`src/rtl/vid_timing_pkg.sv`:
```
// Shared constants for the fvht video timing interface.
// Bit positions, idle pattern and 1080p raster defaults.
package vid_timing_pkg;

    localparam int FVHT_F = 3;
    localparam int FVHT_V = 2;
    localparam int FVHT_H = 1;
    localparam int FVHT_T = 0;

    localparam logic [3:0] FVHT_IDLE = 4'b0110;

    localparam int H_ACTIVE_1080 = 1920;
    localparam int H_BLANK_1080  = 280;
    localparam int V_ACTIVE_1080 = 1080;
    localparam int V_BLANK_1080  = 45;

endpackage

```
`src/rtl/vid_wrap_cnt.sv`:
```
// Modulo-N counter with synchronous clear and terminal flag.
// last_o flags the final count so a cascaded counter can step.
module vid_wrap_cnt #(
    parameter int N = 16,
    parameter int W = 4
) (
    input  logic         clk_i,
    input  logic         rst_i,
    input  logic         en_i,
    input  logic         clr_i,
    output logic [W-1:0] cnt_o,
    output logic         last_o
);

    logic [W-1:0] cnt_q;
    logic [W-1:0] cnt_d;

    assign last_o = (cnt_q == W'(N - 1));
    assign cnt_o  = cnt_q;

    // Clear wins over count; count wraps to zero after N-1.
    always_comb begin
        cnt_d = cnt_q;
        if (clr_i) begin
            cnt_d = '0;
        end else if (en_i) begin
            cnt_d = last_o ? '0 : cnt_q + W'(1);
        end
    end

    // Count register.
    always_ff @(posedge clk_i or posedge rst_i) begin
        if (rst_i) begin
            cnt_q <= '0;
        end else begin
            cnt_q <= cnt_d;
        end
    end

endmodule

```
`src/rtl/vid_timing_gen.sv`:
```
// Raster timing source: F/V/H/T flags and active-pixel coordinates.
// Blanking precedes active on both axes; every output is registered.
module vid_timing_gen
    import vid_timing_pkg::*;
#(
    parameter int H_ACTIVE = H_ACTIVE_1080,
    parameter int H_BLANK  = H_BLANK_1080,
    parameter int V_ACTIVE = V_ACTIVE_1080,
    parameter int V_BLANK  = V_BLANK_1080,
    parameter int HW       = 12,
    parameter int VW       = 11
) (
    input  logic          clk_i,
    input  logic          rst_i,
    input  logic          cen_i,
    input  logic          run_i,
    output logic [3:0]    fvht_o,
    output logic [HW-1:0] pix_x_o,
    output logic [VW-1:0] pix_y_o,
    output logic          active_o,
    output logic          sof_o
);

    localparam int H_TOTAL = H_ACTIVE + H_BLANK;
    localparam int V_TOTAL = V_ACTIVE + V_BLANK;

    localparam logic [HW-1:0] HB = HW'(H_BLANK);
    localparam logic [VW-1:0] VB = VW'(V_BLANK);

    if (H_ACTIVE < 1 || H_BLANK < 1 || V_ACTIVE < 1 || V_BLANK < 1) begin : g_bad_size
        $error("vid_timing_gen: active and blank sizes must be >= 1");
    end

    if ((64'd1 << HW) < 64'(H_TOTAL)) begin : g_bad_hw
        $error("vid_timing_gen: HW too narrow for H_TOTAL");
    end

    if ((64'd1 << VW) < 64'(V_TOTAL)) begin : g_bad_vw
        $error("vid_timing_gen: VW too narrow for V_TOTAL");
    end

    logic [HW-1:0] hc;
    logic [VW-1:0] vc;
    logic          h_last;
    logic          v_last_unused;
    logic          step;
    logic          clr;

    assign step = cen_i & run_i;
    assign clr  = cen_i & ~run_i;

    vid_wrap_cnt #(
        .N (H_TOTAL),
        .W (HW)
    ) u_hcnt (
        .clk_i  (clk_i),
        .rst_i  (rst_i),
        .en_i   (step),
        .clr_i  (clr),
        .cnt_o  (hc),
        .last_o (h_last)
    );

    vid_wrap_cnt #(
        .N (V_TOTAL),
        .W (VW)
    ) u_vcnt (
        .clk_i  (clk_i),
        .rst_i  (rst_i),
        .en_i   (step & h_last),
        .clr_i  (clr),
        .cnt_o  (vc),
        .last_o (v_last_unused)
    );

    logic [3:0]    fvht_q,   fvht_d;
    logic [HW-1:0] pix_x_q,  pix_x_d;
    logic [VW-1:0] pix_y_q,  pix_y_d;
    logic          active_q, active_d;
    logic          sof_q,    sof_d;

    logic h_blank;
    logic v_blank;
    logic act;

    assign h_blank = (hc < HB);
    assign v_blank = (vc < VB);
    assign act     = ~h_blank & ~v_blank;

    // Decode current position on a running cen cycle, idle when stopped, else hold.
    always_comb begin
        fvht_d   = fvht_q;
        pix_x_d  = pix_x_q;
        pix_y_d  = pix_y_q;
        active_d = active_q;
        sof_d    = sof_q;
        if (cen_i) begin
            if (run_i) begin
                fvht_d         = '0;
                fvht_d[FVHT_F] = 1'b0;
                fvht_d[FVHT_V] = v_blank;
                fvht_d[FVHT_H] = h_blank;
                fvht_d[FVHT_T] = (hc == '0) || (hc == HB);
                pix_x_d        = act ? hc - HB : '0;
                pix_y_d        = act ? vc - VB : '0;
                active_d       = act;
                sof_d          = (hc == '0) && (vc == '0);
            end else begin
                fvht_d   = FVHT_IDLE;
                pix_x_d  = '0;
                pix_y_d  = '0;
                active_d = 1'b0;
                sof_d    = 1'b0;
            end
        end
    end

    // Output registers; reset forces the idle pattern.
    always_ff @(posedge clk_i or posedge rst_i) begin
        if (rst_i) begin
            fvht_q   <= FVHT_IDLE;
            pix_x_q  <= '0;
            pix_y_q  <= '0;
            active_q <= 1'b0;
            sof_q    <= 1'b0;
        end else begin
            fvht_q   <= fvht_d;
            pix_x_q  <= pix_x_d;
            pix_y_q  <= pix_y_d;
            active_q <= active_d;
            sof_q    <= sof_d;
        end
    end

    assign fvht_o   = fvht_q;
    assign pix_x_o  = pix_x_q;
    assign pix_y_o  = pix_y_q;
    assign active_o = active_q;
    assign sof_o    = sof_q;

endmodule

```
`config.mk`:
```
export PLATFORM = asap7
export DESIGN_NAME = vid_timing_gen
export DESIGN_NICKNAME = d
export VERILOG_FILES = /design/src/rtl/vid_timing_pkg.sv /design/src/rtl/vid_wrap_cnt.sv /design/src/rtl/vid_timing_gen.sv
export SDC_FILE = /design/constraint.sdc
export NUM_CORES = 1
export LEC_CHECK = 0
export ABC_AREA = 0
export BUFFER_PORTS_ARGS = -buffer_cell BUFx2_ASAP7_75t_R
export CAP_MARGIN = 20
export CORE_MARGIN = 1
export CORE_UTILIZATION = 45
export CORNER = WC
export DETAILED_ROUTE_END_ITERATION = 10
export PLACE_DENSITY = 0.66
export SLEW_MARGIN = 20
export SYNTH_ARGS = -nofsm -noshare
export SYNTH_HDL_FRONTEND = slang
export SYNTH_SLANG_ARGS = --single-unit
```
`constraint.sdc`:
```
# times in ps, capacitances in fF
create_clock -name clk_i -period 469 [get_ports clk_i]
set_input_delay 70.35 -clock clk_i [delete_from_list [all_inputs] [get_ports clk_i]]
set_output_delay 70.35 -clock clk_i [all_outputs]
set_load 0.5 [all_outputs]
```
# Word level (Yosys, flattened, before mapping)
# Cells that the tools add are included.
[word_totals] wordCells=42 inputBits=4 out_inout_bits=29 ff_bits=52
[classes] n_bitwise=7 reduce_logical=6 order_cmp=2 muxes=13 add_sub_neg=4 n_eq_ne=3
[ops] op="12-bit two-way mux" count=5
[ops] op="11-bit two-way mux" count=5
[ops] op="12-bit by 1-bit adder with 12-bit output, second input constant" count=1
[ops] op="12-bit == test, second input constant" count=1
[ops] op="12-bit by 9-bit == test with 1-bit output, second input constant" count=1
[ops] op="12-bit zero test" count=1
[ops] op="12-bit by 9-bit less-than comparator with 1-bit output, second input constant" count=1
[ops] op="12-bit by 9-bit subtractor with 12-bit output, second input constant" count=1
[ops] op="11-bit by 1-bit adder with 11-bit output, second input constant" count=1
[ops] op="11-bit == test, second input constant" count=1
[ops] op="11-bit zero test" count=1
[ops] op="11-bit by 6-bit less-than comparator with 1-bit output, second input constant" count=1
[ops] op="11-bit by 6-bit subtractor with 11-bit output, second input constant" count=1
[ops] op="1-bit bitwise AND" count=4
[ops] op="2-bit nonzero test" count=2
[ops] op="3-bit two-way mux" count=1
[ops] op="1-bit inverter" count=3
[ops] op="1-bit two-way mux" count=2
[ops] op="1-bit logical AND" count=1
[ops] op="1-bit logical OR" count=1

# Longest topological paths before layout
# Gate-level depths: netlist of the first run.
[logic_depth] word_depth=5 depth_mapped=8 mapped_depth_nobuf=5

# Modules after synthesis
# Synthesis of the first run repeated with hierarchy kept, for this count alone.
[hier_totals] cells_unflattened=301 hier_area_um2=43.755
[by_module_without_submodules] mod="vid_timing_gen" instances=1 cells_per_inst=154 seq_area_each_um2=10.614 area_each_um2=23.372
[by_module_without_submodules] mod="vid_wrap_cnt at u_vcnt" instances=1 cells_per_inst=74 seq_area_each_um2=4.170 area_each_um2=10.264
[by_module_without_submodules] mod="vid_wrap_cnt at u_hcnt" instances=1 cells_per_inst=73 seq_area_each_um2=4.549 area_each_um2=10.119

# Least setup slack after synthesis of the first run
# Ideal clock, no wire load.
[synth_timing] path_type="register to register" startpoint="register u_hcnt.cnt_q[6] (netlist: u_hcnt.cnt_o[6])" endpoint="register pix_x_q[0] (netlist: pix_x_o[0])" synth_period_minus_slack_ps=474.8 setup_time_ps=39.6 t_arrival_ps=435.2 path_stages_with_launch=8 slack_ps=-5.8 cell_sequence="DFFASRHQNx1 -> OA211x2 -> AO21x1 -> AO21x1 -> AO21x1 -> BUFx3 -> BUFx3 -> OAI22x1"
[synth_between] elab_chain_cells=5
[synth_rtl] element="start, declared" line_no="vid_wrap_cnt.sv:15" rtl="logic [W-1:0] cnt_q;"
[synth_rtl] element="start signal, assigned" line_no="vid_wrap_cnt.sv:36" rtl="cnt_q <= cnt_d;"
[synth_rtl] element="12-bit by 9-bit less-than comparator with 1-bit output" line_no="vid_timing_gen.sv:86" rtl="assign h_blank = (hc < HB);"
[synth_rtl] element="1-bit inverter" line_no="vid_timing_gen.sv:88" rtl="assign act = ~h_blank & ~v_blank;"
[synth_rtl] element="1-bit bitwise AND" line_no="vid_timing_gen.sv:88"
[synth_rtl] element="12-bit two-way mux" line_no="vid_timing_gen.sv:104" rtl="pix_x_d = act ? hc - HB : '0;"
[synth_rtl] element="12-bit two-way mux" line_no="vid_timing_gen.sv:98" rtl="if (run_i) begin"
[synth_rtl] element="end signal, assigned" line_no="vid_timing_gen.sv:128" rtl="pix_x_q <= pix_x_d;"
[synth_rtl] element="end, declared" line_no="vid_timing_gen.sv:77" rtl="logic [HW-1:0] pix_x_q, pix_x_d;"
# Every way passes these cells.
# A chain may end at the register's enable or synchronous reset.

# Worst setup path after layout of the first run
[layout_timing] startpoint="register u_hcnt.cnt_q[4] (netlist: u_hcnt.cnt_o[4])" endpoint="register u_hcnt.cnt_q[11] (netlist: u_hcnt.cnt_o[11])"
[layout_between] elab_chain_cells=4 word_cells_on_any_way=5
[layout_rtl] element="12-bit by 1-bit adder with 12-bit output / 12-bit == test (equally long branches)" line_no="vid_wrap_cnt.sv:27, vid_wrap_cnt.sv:18"
[layout_rtl] element="12-bit two-way mux (*)" line_no="vid_wrap_cnt.sv:27" rtl="cnt_d = last_o ? '0 : cnt_q + W'(1);"
[layout_rtl] element="12-bit two-way mux (*)" line_no="vid_wrap_cnt.sv:26" rtl="end else if (en_i) begin"
[layout_rtl] element="12-bit two-way mux (*)" line_no="vid_wrap_cnt.sv:24" rtl="if (clr_i) begin"
# Mark *: on every way between the ends. The rest lies on a longest branch, timed or not. The select of a mux whose other input is x is not followed.

==> results_dict.tcl, run 1 <==
set metrics [dict create \
    status "completed" \
    max_slew_margin 0.284 \
    synth_comb_area_leader "compound AO/OA/AOI/OAI gates" \
    ys_top_cells_by_area "DFFASRHQNx1, OAI22x1, INVx1" \
    yosys.area_share.simple 0.177 \
    fin_cells 455 \
    num-fill-cells 501 \
    irDropWorstVdd_v 0.00109 \
    dp_hpwl_um 613 \
    dpl_cell_area_um2 49.1 \
    setup_viol 0 \
    dp_slack_ps 18.7 \
    syn_area_per_cell_um2 0.148 \
    yosysWarningCount 1 \
    drive_gt1_frac 0.317 \
    fin_setup_tns_ps 0 \
    cts_buffers 5 \
    hold_path_class "primary input to asynchronous set/reset pin" \
    die_area_um2 136 \
    drv_cap 0 \
    cpMaxStageDelayCell "DFFASRHQNx1" \
    diodes 0 \
    synth_fa_ha_area_frac 0 \
    core_area_um2 90.8 \
    fp-row-count 35 \
    final_net_count 389 \
    syn2layout_area_growth_pct 18.7 \
    drc 0 \
    seq_area_frac_synth 0.459 \
    clock_latency_ps 87 \
    clock_skew_ps 11.5 \
    cts.sinks 51 \
    endpoint_kind "flop" \
    grt_pass1_vias 2681 \
    crit_fanout 5 \
    htreeDepth 2 \
    grt_overflow 0 \
    die_height_um 11.7 \
    drtIter0Drc 133 \
    first_pass_iters 4 \
    synth_top_area_frac 0.459 \
    routed_wl_um 775 \
    post-route-min-period_ps 456 \
    crit_arrival_ps 525 \
    async_reset_ff_frac 1.00 \
    maxSlewViolCount 0 \
    synthTopCellsByCount "DFFASRHQNx1, INVx1, OAI22x1" \
    worst_pin_slew_ps 229 \
    cts_tree "done" \
    ys_seq_elements 51 \
    required_ps 538 \
    startpoint "u_hcnt.cnt_o[4]$_DFFE_PP0P_" \
    syn-instance-count 285 \
    vias 2896 \
    yosysUniqueCellTypes 35 \
    crit_family "simple AND/OR/NAND/NOR gates" \
    startpoint_type "flop" \
    start_util 0.463 \
    power.leakage_nw 575 \
    grt_start_max_net_pins 28 \
    vias_per_cell 6.36 \
    ant_nets 0 \
    grt_util_all_layers 0.0724 \
    yosys.area_share.xor_xnor 0.0572 \
    r2r-start "u_hcnt.cnt_o[4]$_DFFE_PP0P_" \
    synthFlopType "DFFASRHQNx1" \
    grt_pass1_wl_um 1290 \
    path_common_cell "OR4x1" \
    slowest_delay_ps 125 \
    path_class "flop to flop" \
    ios 33 \
    synth_compound_area_frac 0.213 \
    clockBufferDepth 2 \
    port_buffers 31 \
    crit_chain "OR4x1 > OR4x1 > OR5x1 > XOR2x2 > AND2x2" \
    dp.cells 444 \
    fin_crit_sh 0.972 \
    crit_buf_inv 0 \
    final_area_um2 50.0 \
    place.gp.congestion 0.565 \
    synth_area_um2 42.1 \
    fmax_ghz 2.19 \
    wl_per_cell_um 1.70 \
    setup_ws_ps 13.3 \
    die_width_um 11.7 \
    clk_pin_slew_ps 72 \
    rsz0062_at_grt "false" \
    synth_top_area_cell "DFFASRHQNx1" \
    hold_viol 0 \
    p_total_uw 137 \
    synth.most_common_cell "DFFASRHQNx1" \
    clock-root-buffer "BUFx2" \
    power_density_nw_per_um2 2750 \
]
[layout by cell type, fill, tap and decap left out, types with 2 or more instances in the layout]
cell type | Yosys | routed
BUFx2 | 16 | 69
AND4x1 | 5 | 5
OA21x2 | 6 | 6
AO21x1 | 17 | 15
DFFASRHQNx1 | 51 | 51
INVx1 | 43 | 42
OA211x2 | 2 | 2
NOR2x1 | 9 | 9
AO22x1 | 6 | 6
AND5x1 | 5 | 5
AND2x2 | 12 | 12
TIEHIx1 | 1 | 51
OR4x2 | 2 | 2
OR5x1 | 5 | 5
OR4x1 | 5 | 5
OAI21x1 | 8 | 8
NOR3x1 | 2 | 2
XOR2x2 | 8 | 8
NAND2x1 | 9 | 9
AND3x1 | 8 | 8
XNOR2x2 | 7 | 7
BUFx3 | 6 | 2
AOI21x1 | 6 | 6
OR3x1 | 9 | 9
OR2x2 | 4 | 4
AO21x2 | 0 | 2
OAI22x1 | 24 | 24
[repair_timing]
item | 4_1_cts | 5_1_grt
hold buffers | 1 | 0
setup endpoints to repair | 0 | 13
resized for setup | 0 | 1
setup buffers | 0 | 3
hold endpoints to repair | 11 | 0
[state kept, by name, summed over array words and instances, names as in the netlist]
register,flops
pix_x_o,12
u_hcnt.cnt_o,12
pix_y_o,11
u_vcnt.cnt_o,11
fvht_o,3
active_o,1
sof_o,1
[through the flow]
stage	hold WS [ps]	util
floorplan	77.9	-
global placement	80.8	0.540
detailed placement	81.5	0.540
CTS	11.4	0.547
global route	8.36	0.550
finish	11.9	0.550
[path summary, 6_finish.rpt]
kind,cells past startpoint,slack (ps),to
setup / recovery,5,13,u_hcnt.cnt_o[11]$_DFFE_PP0P_
min in group clk_i,2,17,u_hcnt.cnt_o[2]$_DFFE_PP0P_
hold / removal,3,12,pix_y_o[5]$_DFFE_PP0P_
max in group asynchronous,4,317,u_vcnt.cnt_o[2]$_DFFE_PP0P_
setup reg to reg,5,13,u_hcnt.cnt_o[11]$_DFFE_PP0P_
hold reg to reg,1,78,pix_y_o[9]$_DFFE_PP0P_
[logic make-up after synthesis]
logic type / count (synthesis)
simple gates: 77
compound gates: 73
buf+inv: 67
flops: 51
xor+xnor: 15
other cells: 2
[per-layer routing]
| layer | wire length (um) | GRT usage | up-vias |
|---|---|---|---|
| M5 | 16 | 0.0168 | 0 |
| M1 | - | - | 1118 |
| M3 | 378 | 0.143 | 132 |
| M6 | 0 | 0 | 0 |
| M7 | 0 | 0 | - |
| M2 | 317 | 0.177 | 1623 |
| M4 | 62 | 0.0160 | 23 |
[worst register-to-register path: cells and delay by family, from the launching register on]
family	cells	stage delay, ps
xor+xnor	1	55
flops	1	125
simple gates	4	259
[where the power goes]
| part | internal [mW] | switching [mW] |
|---|---|---|
| logic | 0.0115 | 0.0170 |
| registers | 0.0632 | 0.00329 |
| clock network | 0.0104 | 0.0312 |
| total | 0.0851 | 0.0515 |
[cell type report]
class,count,area (um2),area share
repair buffers,67,5.04,0.101
clock inverters,2,0.160,0.00321
tie cells,52,2.27,0.0455
flip-flops and latches,51,19.3,0.387
multi-input cells,165,18.9,0.377
well taps,70,2.04,0.0409
inverters,43,1.90,0.0379
clock buffers,5,0.365,0.00730
Power figures use the tool's default switching activity.
==> inputs of run 2 (changes only) <==
--- a/config.mk
+++ b/config.mk
@@ -9,10 +9,10 @@
 export BUFFER_PORTS_ARGS = -buffer_cell BUFx2_ASAP7_75t_R
 export CAP_MARGIN = 20
 export CORE_MARGIN = 1
-export CORE_UTILIZATION = 45
+export CORE_UTILIZATION = 35
 export CORNER = WC
 export DETAILED_ROUTE_END_ITERATION = 10
-export PLACE_DENSITY = 0.66
+export PLACE_DENSITY = 0.54
 export SLEW_MARGIN = 20
 export SYNTH_ARGS = -nofsm -noshare
 export SYNTH_HDL_FRONTEND = slang
==> run 2 against run 1 <==
First-iteration DRC count shrank 44%. Maximum frequency grew 1.4%. Worst hold slack gained 10 ps.
==> results_dict.tcl, run 2 (synthesis results as in run 1) <==
set metrics [dict create \
    clock_skew_ps 6.01 \
    diodes 0 \
    cts_buffers 5 \
    clock-root-buffer "BUFx4" \
    r2r-start "u_hcnt.cnt_o[3]$_DFFE_PP0P_" \
    power_density_nw_per_um2 2880 \
    crit_arrival_ps 513 \
    grt_util_all_layers 0.0620 \
    vias 2867 \
    grt_overflow 0 \
    wl_per_cell_um 1.74 \
    fin_cells 461 \
    crit_buf_inv 0 \
    status "completed" \
    ant_nets 0 \
    endpoint_kind "flop" \
    cpMaxStageDelayCell "DFFASRHQNx1" \
    crit_fanout 5 \
    die_width_um 13.0 \
    syn2layout_area_growth_pct 19.3 \
    grt_pass1_vias 2708 \
    dp_hpwl_um 613 \
    layout_common_cells "BUFx2, DFFASRHQNx1, TIEHIx1" \
    die_height_um 13.0 \
    worst_pin_slew_ps 114 \
    routed_wl_um 802 \
    first_pass_iters 4 \
    cts.sinks 51 \
    path_common_cell "OR4x1" \
    grt_pass1_wl_um 1340 \
    vias_per_cell 6.22 \
    start_util 0.357 \
    fp-row-count 40 \
    clock_latency_ps 86 \
    cts_tree "done" \
    hold_path_class "primary input to asynchronous set/reset pin" \
    drv_cap 0 \
    fin_crit_sh 0.958 \
    startpoint_type "flop" \
    hold_viol 0 \
    crit_family "simple AND/OR/NAND/NOR gates" \
    p_total_uw 144 \
    clockBufferDepth 2 \
    max_slew_margin 0.645 \
    fmax_ghz 2.23 \
    post-route-min-period_ps 449 \
    slowest_delay_ps 122 \
    core_area_um2 118 \
    path_class "flop to flop" \
    fin_setup_tns_ps 0 \
    maxSlewViolCount 0 \
    grt_start_max_net_pins 38 \
    startpoint "u_hcnt.cnt_o[3]$_DFFE_PP0P_" \
    drc 0 \
    rsz0062_at_grt "false" \
    die_area_um2 168 \
    drive_gt1_frac 0.310 \
    power.leakage_nw 577 \
    drtIter0Drc 74 \
    postCtsSetupBuffers 0 \
    ios 33 \
    htreeDepth 2 \
    final_common_cell "BUFx2" \
    crit_chain "OR4x1 > OR4x1 > OR5x1 > XOR2x2 > AND2x2" \
    irDropWorstVdd_v 0.00133 \
    setup_viol 0 \
    dp.cells 453 \
    required_ps 532 \
    port_buffers 31 \
    whs_ps 22.3 \
    place.gp.congestion 0.549 \
    clk_pin_slew_ps 42 \
    final_net_count 385 \
    fin_util 0.426 \
]
run 2: cell types whose count changed in the layout (fill, tap and decap cells not counted), sizes merged:
cell | before | now
BUF | 72 | 68
run 2: stage by stage:
step | worst slack, ps | area [um2]
floorplan | 2.81 | 44.3
global placement | 20.9 | 49.5
detailed placement | 21.3 | 49.5
CTS | 18.4 | 50.2
global route | 7.38 | 50.2
finish | 19.7 | 50.2
run 2: power by group:
part	switching [mW]	leakage [nW]	internal [mW]
clock network	0.0319	10.7	0.0168
registers	0.00330	95.2	0.0633
logic	0.0170	471	0.0116
total	0.0522	577	0.0917
run 2: what timing repair did:
| item | in CTS | in global routing |
|---|---|---|
| hold endpoints to repair | 12 | 0 |
| resized for setup | 0 | 0 |
| hold buffers | 1 | 0 |
run 2: area by class of cell:
cell class | count | area, um2
Sequential cell | 51 | 19.3
Timing Repair Buffer | 63 | 4.86
Tie cell | 52 | 2.27
Fill cell | 626 | 67.6
Inverter | 43 | 1.90
Tap cell | 80 | 2.33
Multi-Input combinational cell | 165 | 18.9
Clock buffer | 5 | 0.510
Clock inverter | 2 | 0.160
run 2: metal layers:
layer / global-route usage / routed length (um) / up-vias
M3: 0.122 / 390 / 137
M6: 0 / 0 / 0
M5: 0.0205 / 25 / 0
M1: - / - / 1110
M2: 0.146 / 329 / 1589
M4: 0.0158 / 56 / 31
M7: 0 / 0 / -
run 2: final timing paths:
kind	end	slack, ps	depth (start not counted)
hold / removal	pix_x_o[5]$_DFFE_PP0P_	22	3
min in group clk_i	u_hcnt.cnt_o[2]$_DFFE_PP0P_	27	2
setup reg to reg	u_hcnt.cnt_o[11]$_DFFE_PP0P_	20	5
setup / recovery	u_hcnt.cnt_o[11]$_DFFE_PP0P_	20	5
hold reg to reg	pix_y_o[9]$_DFFE_PP0P_	79	1
max in group asynchronous	pix_y_o[3]$_DFFE_PP0P_	311	4
run 2: worst min-delay path: stages:
cell and delay (ps):
BUFx2 23, BUFx2 27, INVx2 39
==> inputs of run 3 (changes only) <==
--- a/config.mk
+++ b/config.mk
@@ -5,14 +5,14 @@
 export SDC_FILE = /design/constraint.sdc
 export NUM_CORES = 1
 export LEC_CHECK = 0
-export ABC_AREA = 0
-export BUFFER_PORTS_ARGS = -buffer_cell BUFx2_ASAP7_75t_R
+export ABC_AREA = 1
 export CAP_MARGIN = 20
 export CORE_MARGIN = 1
 export CORE_UTILIZATION = 35
 export CORNER = WC
 export DETAILED_ROUTE_END_ITERATION = 10
-export PLACE_DENSITY = 0.54
+export DONT_BUFFER_PORTS = 1
+export PLACE_DENSITY = 0.51
 export SLEW_MARGIN = 20
 export SYNTH_ARGS = -nofsm -noshare
 export SYNTH_HDL_FRONTEND = slang
==> run 3 against run 2 <==
Total power up 5.0%. Non-clock buffer count down 38. Count of clock-buffer cells in the layout up 1. Worst hold slack worse by 17 ps. Die area up 10%. Sequential share of layout area down 2.1 points. Sequential cell count unchanged. Clock skew up 0.30 ps.
==> results_dict.tcl, run 3 <==
set metrics [dict create \
    status "completed" \
    die_height_um 13.6 \
    grt_overflow 0 \
    yosysWarningCount 1 \
    ant_nets 0 \
    dr_wl_m4_um 53 \
    num-fill-cells 673 \
    clock-root-buffer "BUFx4" \
    crit_chain "NAND2x2 > NOR2x1 > NAND2x2 > NAND2x1 > AOI21x1 > NAND2x2 > BUFx3 > OAI21x1" \
    synth_area_um2 47.2 \
    postCtsSetupBuffers 0 \
    final_net_count 424 \
    hold_path_class "primary input to flop" \
    path_class "flop to flop" \
    syn_area_per_cell_um2 0.134 \
    dr_wl_m3_um 407 \
    crit_fanout 12 \
    p_total_uw 152 \
    ys_top_cells_by_area "DFFASRHQNx1, NAND2x1, OAI21x1" \
    cp_num_cells 8 \
    crit_buf_inv 1 \
    startpoint_type "flop" \
    cts.sinks 51 \
    post-route-min-period_ps 441 \
    synthFlopType "DFFASRHQNx1" \
    fmax_ghz 2.27 \
    grt_pass1_vias 2788 \
    irDropWorstVdd_v 0.00125 \
    m2_length_um 399 \
    async_reset_ff_frac 1.00 \
    clk_pin_slew_ps 45 \
    syn2layout_area_growth_pct 12.6 \
    clockBufferDepth 2 \
    start_util 0.360 \
    clock_latency_ps 87 \
    fp-row-count 42 \
    grt_pass1_wl_um 1440 \
    drv_cap 0 \
    setup_viol 0 \
    required_ps 527 \
    clock_skew_ps 6.31 \
    htreeDepth 2 \
    die_width_um 13.6 \
    cts_tree "done" \
    diodes 0 \
    grt_start_max_net_pins 28 \
    synth.most_common_cell "NAND2x1" \
    cpMaxStageDelayCell "DFFASRHQNx1" \
    fin_crit_sh 0.941 \
    vias 2919 \
    core_area_um2 131 \
    dp_hpwl_um 699 \
    hold_viol 0 \
    power_density_nw_per_um2 2850 \
    ios 33 \
    ys_seq_elements 51 \
    die_area_um2 185 \
    drive_gt1_frac 0.195 \
    drc 0 \
    cts_buffers 5 \
    fin_setup_tns_ps 0 \
    synth_top_area_cell "DFFASRHQNx1" \
    slowest_delay_ps 133 \
    place.gp.congestion 0.527 \
    yosysUniqueCellTypes 31 \
    whs_ps 5.19 \
    port_buffers 0 \
    endpoint_kind "flop" \
    layout_common_cells "NAND2x1, INVx1, DFFASRHQNx1, TIEHIx1, OAI21x1" \
    power.leakage_nw 549 \
    max_slew_margin 0.409 \
    drtIter0Drc 53 \
    path_common_cell "NAND2x2" \
    worst_pin_slew_ps 189 \
    final_common_cell "NAND2x1" \
    maxSlewViolCount 0 \
    reg2regPathDepth 8 \
    syn-instance-count 353 \
    min_path_cells 2 \
    ctsResizeCount 0 \
    first_pass_iters 2 \
    crit_arrival_ps 499 \
    synth_top_area_frac 0.410 \
    seq_area_frac_synth 0.410 \
    synthTopCellsByCount "NAND2x1, INVx1, DFFASRHQNx1" \
    rsz0062_at_grt "false" \
    grt_util_all_layers 0.0629 \
    crit_family "simple AND/OR/NAND/NOR gates" \
    vias_per_cell 5.78 \
    routed_wl_um 885 \
    wl_per_cell_um 1.75 \
]
-- run 3: path summary, 6_finish.rpt --
check                                             from                           to  slack (ps)
min reg2reg                      fvht_o[1]$_DFFE_PP1P_        fvht_o[1]$_DFFE_PP1P_          82
min                                              cen_i  u_hcnt.cnt_o[2]$_DFFE_PP0P_           5
max reg2reg                u_hcnt.cnt_o[6]$_DFFE_PP0P_       pix_y_o[9]$_DFFE_PP0P_          28
max                        u_hcnt.cnt_o[6]$_DFFE_PP0P_       pix_y_o[9]$_DFFE_PP0P_          28
min in group asynchronous                        rst_i       pix_y_o[6]$_DFFE_PP0P_          19
max in group asynchronous                        rst_i       pix_x_o[8]$_DFFE_PP0P_         299
-- run 3: layout make-up --
cell class | count | area (um2) | share of cell area
Clock buffer | 6 | 0.685 | 0.0129
Tap cell | 84 | 2.45 | 0.0461
Inverter | 63 | 2.84 | 0.0535
Timing Repair Buffer | 25 | 1.87 | 0.0351
Clock inverter | 2 | 0.190 | 0.00356
Sequential cell | 51 | 19.3 | 0.364
Multi-Input combinational cell | 222 | 23.5 | 0.443
Tie cell | 52 | 2.27 | 0.0428
-- run 3: metrics by stage --
| stage | instance area [um2] | utilization | instances | setup WS [ps] |
|---|---|---|---|---|
| floorplan | 49.4 | - | 403 | 42.3 |
| global placement | 52.2 | 0.398 | 495 | 27.4 |
| detailed placement | 52.2 | 0.398 | 495 | 27.6 |
| CTS | 53.2 | 0.406 | 505 | 21.5 |
| global route | 53.2 | 0.406 | 505 | 0.925 |
| finish | 53.2 | 0.406 | 505 | 27.8 |
-- run 3: layer usage --
layer / part of all wire / GRT usage / up-vias
M5: 0.027 / 0.0149 / 0
M3: 0.46 / 0.119 / 81
M2: 0.45 / 0.155 / 1650
M1: - / - / 1170
M6: 0 / 0 / 0
M4: 0.060 / 0.0199 / 18
M7: 0 / 0 / -
-- run 3: cells by family (layout without fill, tap and decap cells) --
family                    after synthesis  after routing  share of synthesized area
AOI/OAI and AO/OA                      72             72                      0.176
xor gates and xnor gates               12             12                     0.0408
buffers and inverters                  78             96                     0.0902
DFF                                    51             51                      0.410
other                                   2             52                    0.00185
and+or+nand+nor                       138            138                      0.282
-- run 3: report_power, final --
part	leakage, nW	internal, mW	switching, mW
registers	95.6	0.0611	0.00227
clock network	14.7	0.0228	0.0344
logic	438	0.0106	0.0199
-- run 3: repair_timing --
action,CTS,global route
hold buffers,2,0
hold endpoints to repair,27,0
endpoints found under the setup margin,0,0
